<file path="config.mk">
export PLATFORM = asap7
export DESIGN_NAME = imem_fetch_ctrl_flat
export DESIGN_NICKNAME = d
export VERILOG_FILES = /design/src/rtl/imem_fetch_if.sv /design/src/rtl/imem_fetch_ctrl.sv /design/src/flat_wrapper.sv
export SDC_FILE = /design/constraint.sdc
export NUM_CORES = 1
export LEC_CHECK = 0
export BUFFER_PORTS_ARGS = -buffer_cell BUFx2_ASAP7_75t_R
export CAP_MARGIN = 20
export CORE_MARGIN = 1
export CORE_UTILIZATION = 51
export CORNER = WC
export DETAILED_ROUTE_END_ITERATION = 7
export GPL_ROUTABILITY_DRIVEN = 0
export PLACE_DENSITY = 0.79
export SLEW_MARGIN = 15
export SYNTH_ARGS = -nofsm -noshare
export SYNTH_HDL_FRONTEND = slang
export SYNTH_SLANG_ARGS = --single-unit
</file>
<file path="constraint.sdc">
# times in ps, capacitances in fF
create_clock -name clk -period 470 [get_ports clk]
set_input_delay 47 -clock clk [delete_from_list [all_inputs] [get_ports clk]]
set_output_delay 47 -clock clk [all_outputs]
set_load 2 [all_outputs]
</file>
<file path="src/rtl/imem_fetch_if.sv">
// Fetch-side bundle: instruction-memory read port, redirect input and the
// valid/ready instruction stream toward decode.
interface imem_fetch_if #(
  parameter int ADDR_W = 32,
  parameter int DATA_W = 32
);
  logic              imem_en;
  logic [ADDR_W-1:0] imem_addr;
  logic [DATA_W-1:0] imem_rdata;
  logic              redirect_valid;
  logic [ADDR_W-1:0] redirect_addr;
  logic              instr_valid;
  logic              instr_ready;
  logic [DATA_W-1:0] instr_data;
  logic [ADDR_W-1:0] instr_pc;
  logic              fault;

  modport master (
    output imem_en, imem_addr,
    input  imem_rdata,
    input  redirect_valid, redirect_addr,
    output instr_valid,
    input  instr_ready,
    output instr_data, instr_pc, fault
  );

  modport slave (
    input  imem_en, imem_addr,
    output imem_rdata,
    output redirect_valid, redirect_addr,
    input  instr_valid,
    output instr_ready,
    input  instr_data, instr_pc, fault
  );
endinterface

</file>
<file path="src/rtl/imem_fetch_ctrl.sv">
// Instruction fetch sequencer: owns the PC, issues synchronous memory reads and
// buffers returned words in a small prefetch FIFO presented to decode.
module imem_fetch_ctrl #(
  parameter int                ADDR_W    = 32,
  parameter int                DATA_W    = 32,
  parameter int                DEPTH     = 2,
  parameter logic [ADDR_W-1:0] RESET_PC  = '0,
  parameter logic [ADDR_W-1:0] LAST_ADDR = ADDR_W'(10)
) (
  input  logic         clk,
  input  logic         rst,
  imem_fetch_if.master bus
);

  localparam int PTR_W = (DEPTH > 1) ? $clog2(DEPTH) : 1;
  localparam int CNT_W = $clog2(DEPTH + 1) + 1;
  localparam logic [CNT_W-1:0] DEPTH_C  = CNT_W'(DEPTH);
  localparam logic [PTR_W-1:0] PTR_LAST = PTR_W'(DEPTH - 1);

  typedef enum logic {S_RUN, S_FAULT} state_t;

  function automatic logic [PTR_W-1:0] ptr_inc(input logic [PTR_W-1:0] p);
    return (p == PTR_LAST) ? '0 : p + PTR_W'(1);
  endfunction

  state_t             state_q, state_d;
  logic [ADDR_W-1:0]  pc_q;
  logic               vld_p1;
  logic [ADDR_W-1:0]  addr_p1;
  logic [CNT_W-1:0]   cnt_q;
  logic [PTR_W-1:0]   rd_ptr_q, wr_ptr_q;
  logic [DATA_W-1:0]  fifo_data [DEPTH];
  logic [ADDR_W-1:0]  fifo_pc   [DEPTH];

  logic               redirect, head_vld, pop, push;
  logic               space, issue_due, oob, issue;
  logic [CNT_W-1:0]   occ;

  // Occupancy counts words buffered plus the one still in flight, net of this cycle's pop.
  always_comb begin
    redirect  = bus.redirect_valid;
    head_vld  = (cnt_q != '0);
    pop       = head_vld & ~redirect & bus.instr_ready;
    push      = vld_p1 & ~redirect;
    occ       = cnt_q + CNT_W'(vld_p1) - CNT_W'(pop);
    space     = (occ < DEPTH_C);
    issue_due = (state_q == S_RUN) & ~redirect & space;
    oob       = (pc_q > LAST_ADDR);
    issue     = issue_due & ~oob & ~rst;
  end

  always_comb begin
    state_d = state_q;
    if (redirect)
      state_d = S_RUN;
    else if (issue_due && oob)
      state_d = S_FAULT;
  end

  assign bus.imem_en     = issue;
  assign bus.imem_addr   = pc_q;
  assign bus.instr_valid = head_vld & ~redirect;
  assign bus.instr_data  = head_vld ? fifo_data[rd_ptr_q] : '0;
  assign bus.instr_pc    = head_vld ? fifo_pc[rd_ptr_q]   : '0;
  assign bus.fault       = (state_q == S_FAULT);

  // Stage p0 -> p1: issue registered; a redirect kills the returning read by never pushing it.
  always_ff @(posedge clk) begin
    if (rst) begin
      state_q  <= S_RUN;
      pc_q     <= RESET_PC;
      vld_p1   <= 1'b0;
      cnt_q    <= '0;
      rd_ptr_q <= '0;
      wr_ptr_q <= '0;
    end else begin
      state_q <= state_d;
      vld_p1  <= issue;
      if (redirect) begin
        pc_q     <= bus.redirect_addr;
        cnt_q    <= '0;
        rd_ptr_q <= '0;
        wr_ptr_q <= '0;
      end else begin
        if (issue) pc_q <= pc_q + ADDR_W'(1);
        if (push)  wr_ptr_q <= ptr_inc(wr_ptr_q);
        if (pop)   rd_ptr_q <= ptr_inc(rd_ptr_q);
        cnt_q <= cnt_q + CNT_W'(push) - CNT_W'(pop);
      end
    end
  end

  // Stage p1 -> FIFO: returned word captured with the address it was fetched from.
  always_ff @(posedge clk) begin
    addr_p1 <= pc_q;
    if (push) begin
      fifo_data[wr_ptr_q] <= bus.imem_rdata;
      fifo_pc[wr_ptr_q]   <= addr_p1;
    end
  end

  assert property (@(posedge clk) disable iff (rst) !(push && !pop && cnt_q == DEPTH_C));

endmodule

</file>
<file path="src/flat_wrapper.sv">
// flat-port wrapper written by rule: the top's interface ports become plain ports
module imem_fetch_ctrl_flat 
#(
  parameter int                ADDR_W    = 32,
  parameter int                DATA_W    = 32,
  parameter int                DEPTH     = 2,
  parameter logic [ADDR_W-1:0] RESET_PC  = '0,
  parameter logic [ADDR_W-1:0] LAST_ADDR = ADDR_W'(10)
)
  (clk, rst, bus_imem_en, bus_imem_addr, bus_imem_rdata, bus_redirect_valid, bus_redirect_addr, bus_instr_valid, bus_instr_ready, bus_instr_data, bus_instr_pc, bus_fault);
  imem_fetch_if #(.ADDR_W(ADDR_W), .DATA_W(DATA_W)) bus_i ();
  input  logic clk;
  input  logic rst;
  output wire logic [$bits(bus_i.imem_en)-1:0] bus_imem_en;
  output wire logic [$bits(bus_i.imem_addr)-1:0] bus_imem_addr;
  input wire logic [$bits(bus_i.imem_rdata)-1:0] bus_imem_rdata;
  input wire logic [$bits(bus_i.redirect_valid)-1:0] bus_redirect_valid;
  input wire logic [$bits(bus_i.redirect_addr)-1:0] bus_redirect_addr;
  output wire logic [$bits(bus_i.instr_valid)-1:0] bus_instr_valid;
  input wire logic [$bits(bus_i.instr_ready)-1:0] bus_instr_ready;
  output wire logic [$bits(bus_i.instr_data)-1:0] bus_instr_data;
  output wire logic [$bits(bus_i.instr_pc)-1:0] bus_instr_pc;
  output wire logic [$bits(bus_i.fault)-1:0] bus_fault;
  assign bus_imem_en = bus_i.imem_en;
  assign bus_imem_addr = bus_i.imem_addr;
  assign bus_i.imem_rdata = bus_imem_rdata;
  assign bus_i.redirect_valid = bus_redirect_valid;
  assign bus_i.redirect_addr = bus_redirect_addr;
  assign bus_instr_valid = bus_i.instr_valid;
  assign bus_i.instr_ready = bus_instr_ready;
  assign bus_instr_data = bus_i.instr_data;
  assign bus_instr_pc = bus_i.instr_pc;
  assign bus_fault = bus_i.fault;
  imem_fetch_ctrl #(.ADDR_W(ADDR_W), .DATA_W(DATA_W), .DEPTH(DEPTH), .RESET_PC(RESET_PC), .LAST_ADDR(LAST_ADDR)) u_core (.clk(clk), .rst(rst), .bus(bus_i));
endmodule
</file>
[Word level (Yosys, flattened, before mapping)]
Memory sizes are Yosys's and may differ from the RTL's. A register that Yosys moved wholly into a read port is not among the register bits.
Index checks and enable logic that the tools add are counted.
Word-level totals
  register bits after elaboration: 71
  bits in writable memories: 128
  bits of input ports: 68
  word-level logic and storage cells: 45
  memories kept: 2
Operators by class
  add/subtract/negate cells: 7
  $lt $le $gt $ge: 2
  muxes and demuxes: 12
  bitwise logic cells: 11
  reductions and logical operators: 4
Memory list
  u_core.fifo_data: depth 2, width 32, read ports 1, clocked after memory_dff 1, write ports 1, RTL line imem_fetch_ctrl.sv:32  | logic [DATA_W-1:0] fifo_data [DEPTH];
  u_core.fifo_pc: depth 2, width 32, read ports 1, clocked after memory_dff 1, write ports 1, RTL line imem_fetch_ctrl.sv:33  | logic [ADDR_W-1:0] fifo_pc [DEPTH];
Operators with widths (count)
  2-to-1 mux 32 bit: 4
  adder 32 x 1 -> 32 bit (second input constant): 1
  greater-than comparator 32 x 4 -> 1 bit (second input constant): 1
  2-to-1 mux 1 bit: 8
  AND 1 bit: 7
  adder 3 x 1 -> 3 bit: 2
  subtractor 3 x 1 -> 3 bit: 2
  inverter 1 bit: 4
  < comparator 3 x 2 -> 1 bit (second input constant): 1
  nonzero test 3 bit: 1
  adder 1 bit (second input constant): 2
  nonzero test 2 bit: 1
  OR reduction 2 bit: 1
  logical AND 1 bit: 1

[Longest topological paths before layout]
Gate-level depths: netlist of run 1.
  depth after elaboration: 10
  mapped depth: 9
  mapped depth without buffers: 8

[Worst setup path after synthesis of run 1]
No wires, ideal clock.
  kind: register to register
  from: reg u_core.cnt_q[1]
  to: reg u_core.cnt_q[2]
  setup time: 28.4 ps
  arrival: 475.3 ps
  required time: 441.6 ps
  path slack: -33.7 ps
  cell stages (with the launch flop): 10
  path through: DFFHQNx1 NAND3x1 BUFx2 AND2x2 AND3x1 INVx1 FAx1 XNOR2x2 XNOR2x2 AND2x2
Between the ends
  word-level cells in the longest chain between the ends: 4
  elaborated cells between the ends (all ways): 5
RTL lines
  start: declaration: RTL line imem_fetch_ctrl.sv:30  | logic [CNT_W-1:0] cnt_q;
  start signal: assignment: RTL line imem_fetch_ctrl.sv:88  | cnt_q <= cnt_q + CNT_W'(push) - CNT_W'(pop);
  nonzero test 3 bit: RTL line imem_fetch_ctrl.sv:42  | head_vld = (cnt_q != '0);
  AND 1 bit
  net bus_instr_valid: RTL line flat_wrapper.sv:19  | output wire logic [$bits(bus_i.instr_valid)-1:0] bus_instr_valid;
  AND 1 bit: RTL line imem_fetch_ctrl.sv:43  | pop = head_vld & ~redirect & bus.instr_ready;
  subtractor 3 x 1 -> 3 bit: RTL line imem_fetch_ctrl.sv:88
The timed path passes the listed nets, and every way through them passes these cells.
A chain may end at the register's enable or synchronous reset.

[Final worst setup path of run 1]
  from: reg u_core.pc_q[28] (netlist: u_core.bus.imem_addr[28])
  to: out bus_imem_en
Between the ends
  word-level cells in the longest chain between the ends: 4
RTL lines
  start: declaration: RTL line imem_fetch_ctrl.sv:27  | logic [ADDR_W-1:0] pc_q;
  start signal: assignment: RTL line imem_fetch_ctrl.sv:80  | pc_q <= bus.redirect_addr;
  start signal: assignment: RTL line imem_fetch_ctrl.sv:85  | if (issue) pc_q <= pc_q + ADDR_W'(1);
  greater-than comparator 32 x 4 -> 1 bit: RTL line imem_fetch_ctrl.sv:48  | oob = (pc_q > LAST_ADDR);
  inverter 1 bit: RTL line imem_fetch_ctrl.sv:49  | issue = issue_due & ~oob & ~rst;
  AND 1 bit (2 in a row): RTL line imem_fetch_ctrl.sv:49
  end: declaration: RTL line flat_wrapper.sv:14  | output wire logic [$bits(bus_i.imem_en)-1:0] bus_imem_en;
Every way passes these cells.

==> run summary, run 1 <==
critical path, cell by cell: AND4x1 -> AND5x2 -> AND5x2 -> AND3x1 -> BUFx3
failing checks: setup timing
IO Count: 167
CTS Root Cell: BUFx4
n_diodes: 0
Die Area: 309 um^2
DR pass1 iterations: 4
hold endpoint: u_core.bus.imem_addr[4]
Post-synth ARST share: 0%
adder-cell share of the synthesized area: 0.165%
Cell Pwr Density: 5350 nW/um^2
Crit Path Class: flip-flop to output port
Num CTS Buffers: 17
DRT Wirelength: 2710 um
Sinks on Clock Net: 200
pre-CTS WS: 11.2 ps
hold crit path type: primary input to flip-flop
Chip Height: 17.6 um
clock-pin transition on the worst setup and hold timing paths: 36 ps
Synth cell types: 35
FF-to-FF setup slack: -29 ps
Rel. slew slack: 56.3%
Worst Skew: 12.4 ps
Synthesis Warnings: 1
Yosys reg bits: 200
Hold Crit Depth: 4
max-cap viol count: 0
syn_nets: 1013
WL M2: 975 um
final hold vios: 0
hold path start: bus_redirect_addr[4]
Synth Flop Type: DFFHQNx1
gr busiest metal: M2
R2R depth: 11
slowest stage cell, crit path: DFFHQNx1
vias in the first global route: 8250
Crit Path Max Fanout: 4
FP Rows: 57
Final setup viols: 66
RSZ-0062 raised after global routing: yes
outcome: finished, violations left
clock period minus worst slack: 521 ps
Worst Max-Slew Pin Slew: 140 ps
total negative setup slack: -1498 ps
Reg-to-Reg Start: u_core.cnt_q[1]
post-synthesis xor/xnor area fraction: 0.906%
DRC viols: 0
Mapped Area: 124 um^2
Static Leak: 2450 nW
DP HPWL: 1560 um
DRT iter0 DRCs: 187
post-route ant nets: 0
CTS tree: done
main combinational cell family by area after synthesis: compound AO/OA/AOI/OAI gates
port buffer count: 166
Post-Synthesis Cells: 944
fin crit share: 111%
maximum number of pins on one net before global-route repair: 37
Max IR drop VDD: 2.83 mV
sequential-to-total area share from yosys stat: 47.1%
Max Slew Vio Count: 0
total track usage: 10.0%
P&R area growth vs syn: 29.2%
r2r endpoint: u_core.cnt_q[2]
routed wl M3: 1350 um
CP required: 423 ps
DR vias: 9085
critical path's largest stage delay: 88 ps
later-pin clock latency in the skew report: 130 ps
Initial Utilization: 51.8%
Arrival @ worst endpoint: 474 ps
Routed WL per cell: 2.01 um
fmax: 1920 MHz
maximum buffer depth of the clock tree: 2
vias per std cell: 6.76
M3 Track Usage GR: 20.5%
compound-gate portion of the synthesized area: 20.6%
M4 routed WL: 300 um
average cell area after synthesis: 0.131 um^2
gr ovfl total: 0
die width: 17.6 um
simple-gate portion of the synthesized area: 18.2%
total core area: 239 um^2
most used cell, CP: AND5x2
H-tree depth: 4
CP startpoint kind: flip-flop
CP Capture Type: output port
Post-layout nets: 1286
M4 Use GR: 3.00%
share of layout cells above drive strength 1: 50.1%
grt M2 use: 22.8%
first-pass GRT wire length: 4020 um
setup slack after layout: -50.5 ps
[cells by family (layout without fill, tap and decap cells)]
group                      Yosys count  in the layout
xor gates and xnor gates             7              7
adders and majority gates            1              1
DFF                                200            200
buffers and inverters              255            540
AOI/OAI and AO/OA                  235            236
and+or+nand+nor                    246            246
[state kept, by name, summed over array words and instances, names as in the netlist, named ones only]
name,flops
u_core.fifo_data,64
u_core.wr_ptr_q,1
u_core.bus.fault,1
u_core.bus.imem_addr,32
u_core.cnt_q,3
u_core.fifo_pc,64
u_core.vld_p1,1
u_core.addr_p1,32
u_core.rd_ptr_q,1
[layout make-up]
cell class | instances | area [um^2]
Sequential cell | 200 | 58.4
Multi-Input combinational cell | 490 | 49.8
Timing Repair Buffer | 407 | 35.5
Clock buffer | 17 | 3.37
Tap cell | 114 | 3.32
Fill cell | 955 | 79.2
Inverter | 101 | 4.43
Clock inverter | 15 | 5.23
[layer usage]
metal,up-vias,share of wire [%]
M3,652,50
M5,0,2.8
M4,82,11
M7,-,0
M2,4775,36
M1,3576,-
M6,0,0
[cell usage after synthesis (3+ instances only)]
master | count | area [um^2]
OR2x2 | 4 | 0.350
AO21x1 | 66 | 5.77
AND4x1 | 5 | 0.510
NOR2x1 | 36 | 3.15
OR5x1 | 3 | 0.350
OA211x2 | 66 | 7.70
BUFx3 | 20 | 1.75
AND5x2 | 3 | 0.875
OR3x1 | 3 | 0.262
INVx1 | 101 | 4.42
AND2x2 | 47 | 4.11
BUFx2 | 131 | 9.55
OA21x2 | 36 | 3.67
AOI21x1 | 33 | 3.85
NAND2x1 | 102 | 8.92
AND3x1 | 35 | 3.06
AND4x2 | 4 | 0.467
AO32x1 | 26 | 3.03
DFFHQNx1 | 200 | 58.3
XNOR2x2 | 6 | 0.962
[report_power, final]
group          switching, mW  leakage [nW]  internal, mW
sequential            0.0126           573         0.419
combinational         0.0292          1750        0.0430
clock                  0.197           126         0.153
[through the flow]
stage / power (mW) / std cells / utilization [%] / area, um^2 / hold WS (ps)
5_1_grt: 0.873 / 1344 / 66.9 / 160 / 0.226
4_1_cts: 0.853 / 1309 / 65.7 / 157 / 0.139
3_3_place_gp: 0.498 / 1098 / 54.5 / 130 / 75.7
3_5_place_dp: 0.499 / 1098 / 54.5 / 130 / 75.1
6_report: 0.857 / 1344 / 66.9 / 160 / 4.81
2_1_floorplan: 0.486 / 944 / - / 124 / 59.7
[worst max-delay path, delay by kind of cell, from the launching register on]
kind                   cells  cell delay (ps)
flip-flops                 1               88
buffers and inverters      1               32
AND/OR/NAND/NOR            4              222
[worst max-delay path by stage]
| stage | startpoint | to | slack (ps) | cells past startpoint |
|---|---|---|---|---|
| floorplan | u_core.cnt_q[1] | u_core.cnt_q[2] | -19 | 9 |
| global placement | u_core.cnt_q[1] | u_core.bus.imem_addr[24] | 14 | 6 |
| detailed placement | u_core.cnt_q[1] | u_core.bus.imem_addr[29] | 11 | 6 |
| CTS | u_core.cnt_q[0] | bus_imem_en | -46 | 7 |
| global route | u_core.cnt_q[1] | bus_imem_en | -68 | 7 |
| finish | u_core.bus.imem_addr[28] | bus_imem_en | -51 | 5 |
[layout by cell type, fill, tap and decap left out, types with 2 or more instances in the layout]
cell type / count
BUFx3: 17
DFFHQNx1: 198
BUFx10: 17
BUFx5: 4
OR2x2: 4
OA211x2: 66
CKINVDCx6p67: 2
AND4x2: 4
CKINVDCx14: 3
INVx1: 100
XNOR2x2: 6
OR3x1: 3
AND3x1: 35
AO32x1: 26
BUFx12f: 7
AND5x2: 3
NAND2x1: 102
BUFx4f: 3
AND2x4: 3
BUFx6f: 53
AOI21x1: 34
NOR2x1: 36
CKINVDCx12: 3
OA21x2: 36
CKINVDCx11: 2
BUFx2: 322
AND4x1: 5
OR5x1: 3
AND2x2: 44
AO21x1: 66
[repair_timing]
item | 4_1_cts | 5_1_grt
hold buffers | 152 | 28
gates resized for setup | 128 | 5
cloned | 5 | 1
setup buffers | 22 | 6
hold endpoints to repair | 99 | 37
pin swaps | 32 | 4
endpoints found under the setup margin | 65 | 93
Note: power is estimated with default switching activity, not from simulation.
==> run 2, diff against run 1 <==
--- a/config.mk
+++ b/config.mk
@@ -8,7 +8,7 @@
 export BUFFER_PORTS_ARGS = -buffer_cell BUFx2_ASAP7_75t_R
 export CAP_MARGIN = 20
 export CORE_MARGIN = 1
-export CORE_UTILIZATION = 51
+export CORE_UTILIZATION = 54
 export CORNER = WC
 export DETAILED_ROUTE_END_ITERATION = 7
 export GPL_ROUTABILITY_DRIVEN = 0
==> constraint.sdc (replaced) <==
# times in ps, capacitances in fF
create_clock -name clk -period 520 [get_ports clk]
set_input_delay 52 -clock clk [delete_from_list [all_inputs] [get_ports clk]]
set_output_delay 52 -clock clk [all_outputs]
set_load 2 [all_outputs]
==> run 2 against run 1 <==
Effect of this change: the flow now finishes without violations; clock power is 16% lower; routed wire length is 13% lower; core utilization is 0.87 points lower; final cell count is 6.2% lower; flip-flop and latch count stayed put; largest cell class unchanged; largest power group unchanged.
==> run summary, run 2 (synthesized netlist as in run 1, its figures left out) <==
leading cell type in the layout, fill and taps excluded: BUFx2
fmax: 1940 MHz
Cell Pwr Density: 5030 nW/um^2
vias in the first global route: 7787
first-pass GRT wire length: 3710 um
final hold vios: 0
die width: 17.1 um
Sinks on Clock Net: 200
Final setup viols: 0
post-route ant nets: 0
commonest non-fill, non-tap cells in the layout: BUFx2, DFFHQNx1, NAND2x1, INVx1
DP HPWL: 1530 um
Crit Path Class: flip-flop to flip-flop
total negative setup slack: 0 ps
Static Leak: 2040 nW
Initial Utilization: 55.2%
Chip Height: 17.1 um
n_diodes: 0
Max IR drop VDD: 2.78 mV
Routed WL per cell: 1.87 um
port buffer count: 166
DRC viols: 0
gr ovfl total: 0
FP Rows: 55
total track usage: 9.49%
CP required: 624 ps
total core area: 225 um^2
maximum buffer depth of the clock tree: 2
Post-layout nets: 1207
RSZ-0062 raised after global routing: yes
clock period minus worst slack: 515 ps
Top Registers: u_core.fifo_data: 64 flops, u_core.fifo_pc: 64 flops
max-cap viol count: 0
P&R area growth vs syn: 19.6%
Die Area: 294 um^2
Rel. slew slack: 51.7%
Crit Path Max Fanout: 6
share of layout cells above drive strength 1: 46.6%
later-pin clock latency in the skew report: 127 ps
DRT Wirelength: 2360 um
Max Slew Vio Count: 0
maximum number of pins on one net before global-route repair: 63
H-tree depth: 4
IO Count: 167
outcome: completed
vias per std cell: 6.70
CP startpoint kind: flip-flop
Worst Skew: 9.78 ps
Final Cell Area: 148 um^2
clock-pin transition on the worst setup and hold timing paths: 31 ps
dpl cell area: 130 um^2
CTS Root Cell: BUFx4
PnR Total Power: 746 uW
DR pass1 iterations: 3
DRT iter0 DRCs: 233
DR vias: 8443
hold crit path type: primary input to flip-flop
Worst Max-Slew Pin Slew: 155 ps
CP Capture Type: flip-flop
fin crit share: 99.0%
Arrival @ worst endpoint: 619 ps
Num CTS Buffers: 17
CTS tree: done
-- run 2: changes by cell type in the layout (fill, tap and decap cells not counted), sizes merged --
cell     before  now
CKINVDC      13   11
INV         103  104
BUF         424  346
-- run 2: per-stage QoR --
stage / instances / hold slack [ps] / setup WS (ps) / util, %
2_1_floorplan: 944 / 64.7 / 16.3 / -
3_3_place_gp: 1088 / 75.5 / 37.5 / 57.7
3_5_place_dp: 1088 / 76.2 / 33.5 / 57.7
4_1_cts: 1250 / 0.193 / 0.216 / 65.5
5_1_grt: 1261 / 1.91 / -9.32 / 66.0
6_report: 1261 / 9.95 / 5.37 / 66.0
-- run 2: worst max-delay path, cell delays in order, from the launching register on --
cell      delay (ps)
DFFHQNx1         102
NAND3x1           70
AND2x2            55
XNOR2x2           58
AND2x2            35
FAx1              35
XNOR2x2           64
XNOR2x2           43
AND2x2            28
-- run 2: timing repair --
action                                 4_1_cts  5_1_grt
resized for setup                            9       11
setup endpoints to repair                   63       73
pin swaps                                    3        3
cloned                                       0        2
hold buffers                               124        2
endpoints found under the hold margin       96        2
setup buffers                                6        7
-- run 2: final cells by class --
type                            instances  area, um^2
Fill cell                            1100        76.3
Sequential cell                       200        58.4
Multi-Input combinational cell        490        49.6
Timing Repair Buffer                  328        24.8
Inverter                              101        4.42
Clock inverter                         14        4.20
Clock buffer                           18        3.57
Tap cell                              110        3.21
-- run 2: path summary, 6_finish.rpt --
kind         cells after the start  slack [ps]                        to                     start
max reg2reg                      8           5           u_core.cnt_q[2]           u_core.cnt_q[0]
min reg2reg                      1          71        u_core.addr_p1[22]  u_core.bus.imem_addr[22]
max                              8           5           u_core.cnt_q[2]           u_core.cnt_q[0]
min                              4          10  u_core.bus.imem_addr[17]     bus_redirect_addr[17]
-- run 2: power by group --
group / internal [mW] / switching [mW]
logic: 0.0350 / 0.0241
registers: 0.380 / 0.0113
clock network: 0.136 / 0.159
-- run 2: metal layers --
metal / up-vias / part of all wire, % / global-route usage [%] / wire, um
M1: 3420 / - / - / -
M2: 4425 / 39 / 21.9 / 925
M3: 505 / 48 / 18.7 / 1130
M4: 93 / 10 / 3.13 / 236
M5: 0 / 3.0 / 2.59 / 71
M6: 0 / 0 / 0 / 0
M7: - / 0 / 0 / 0
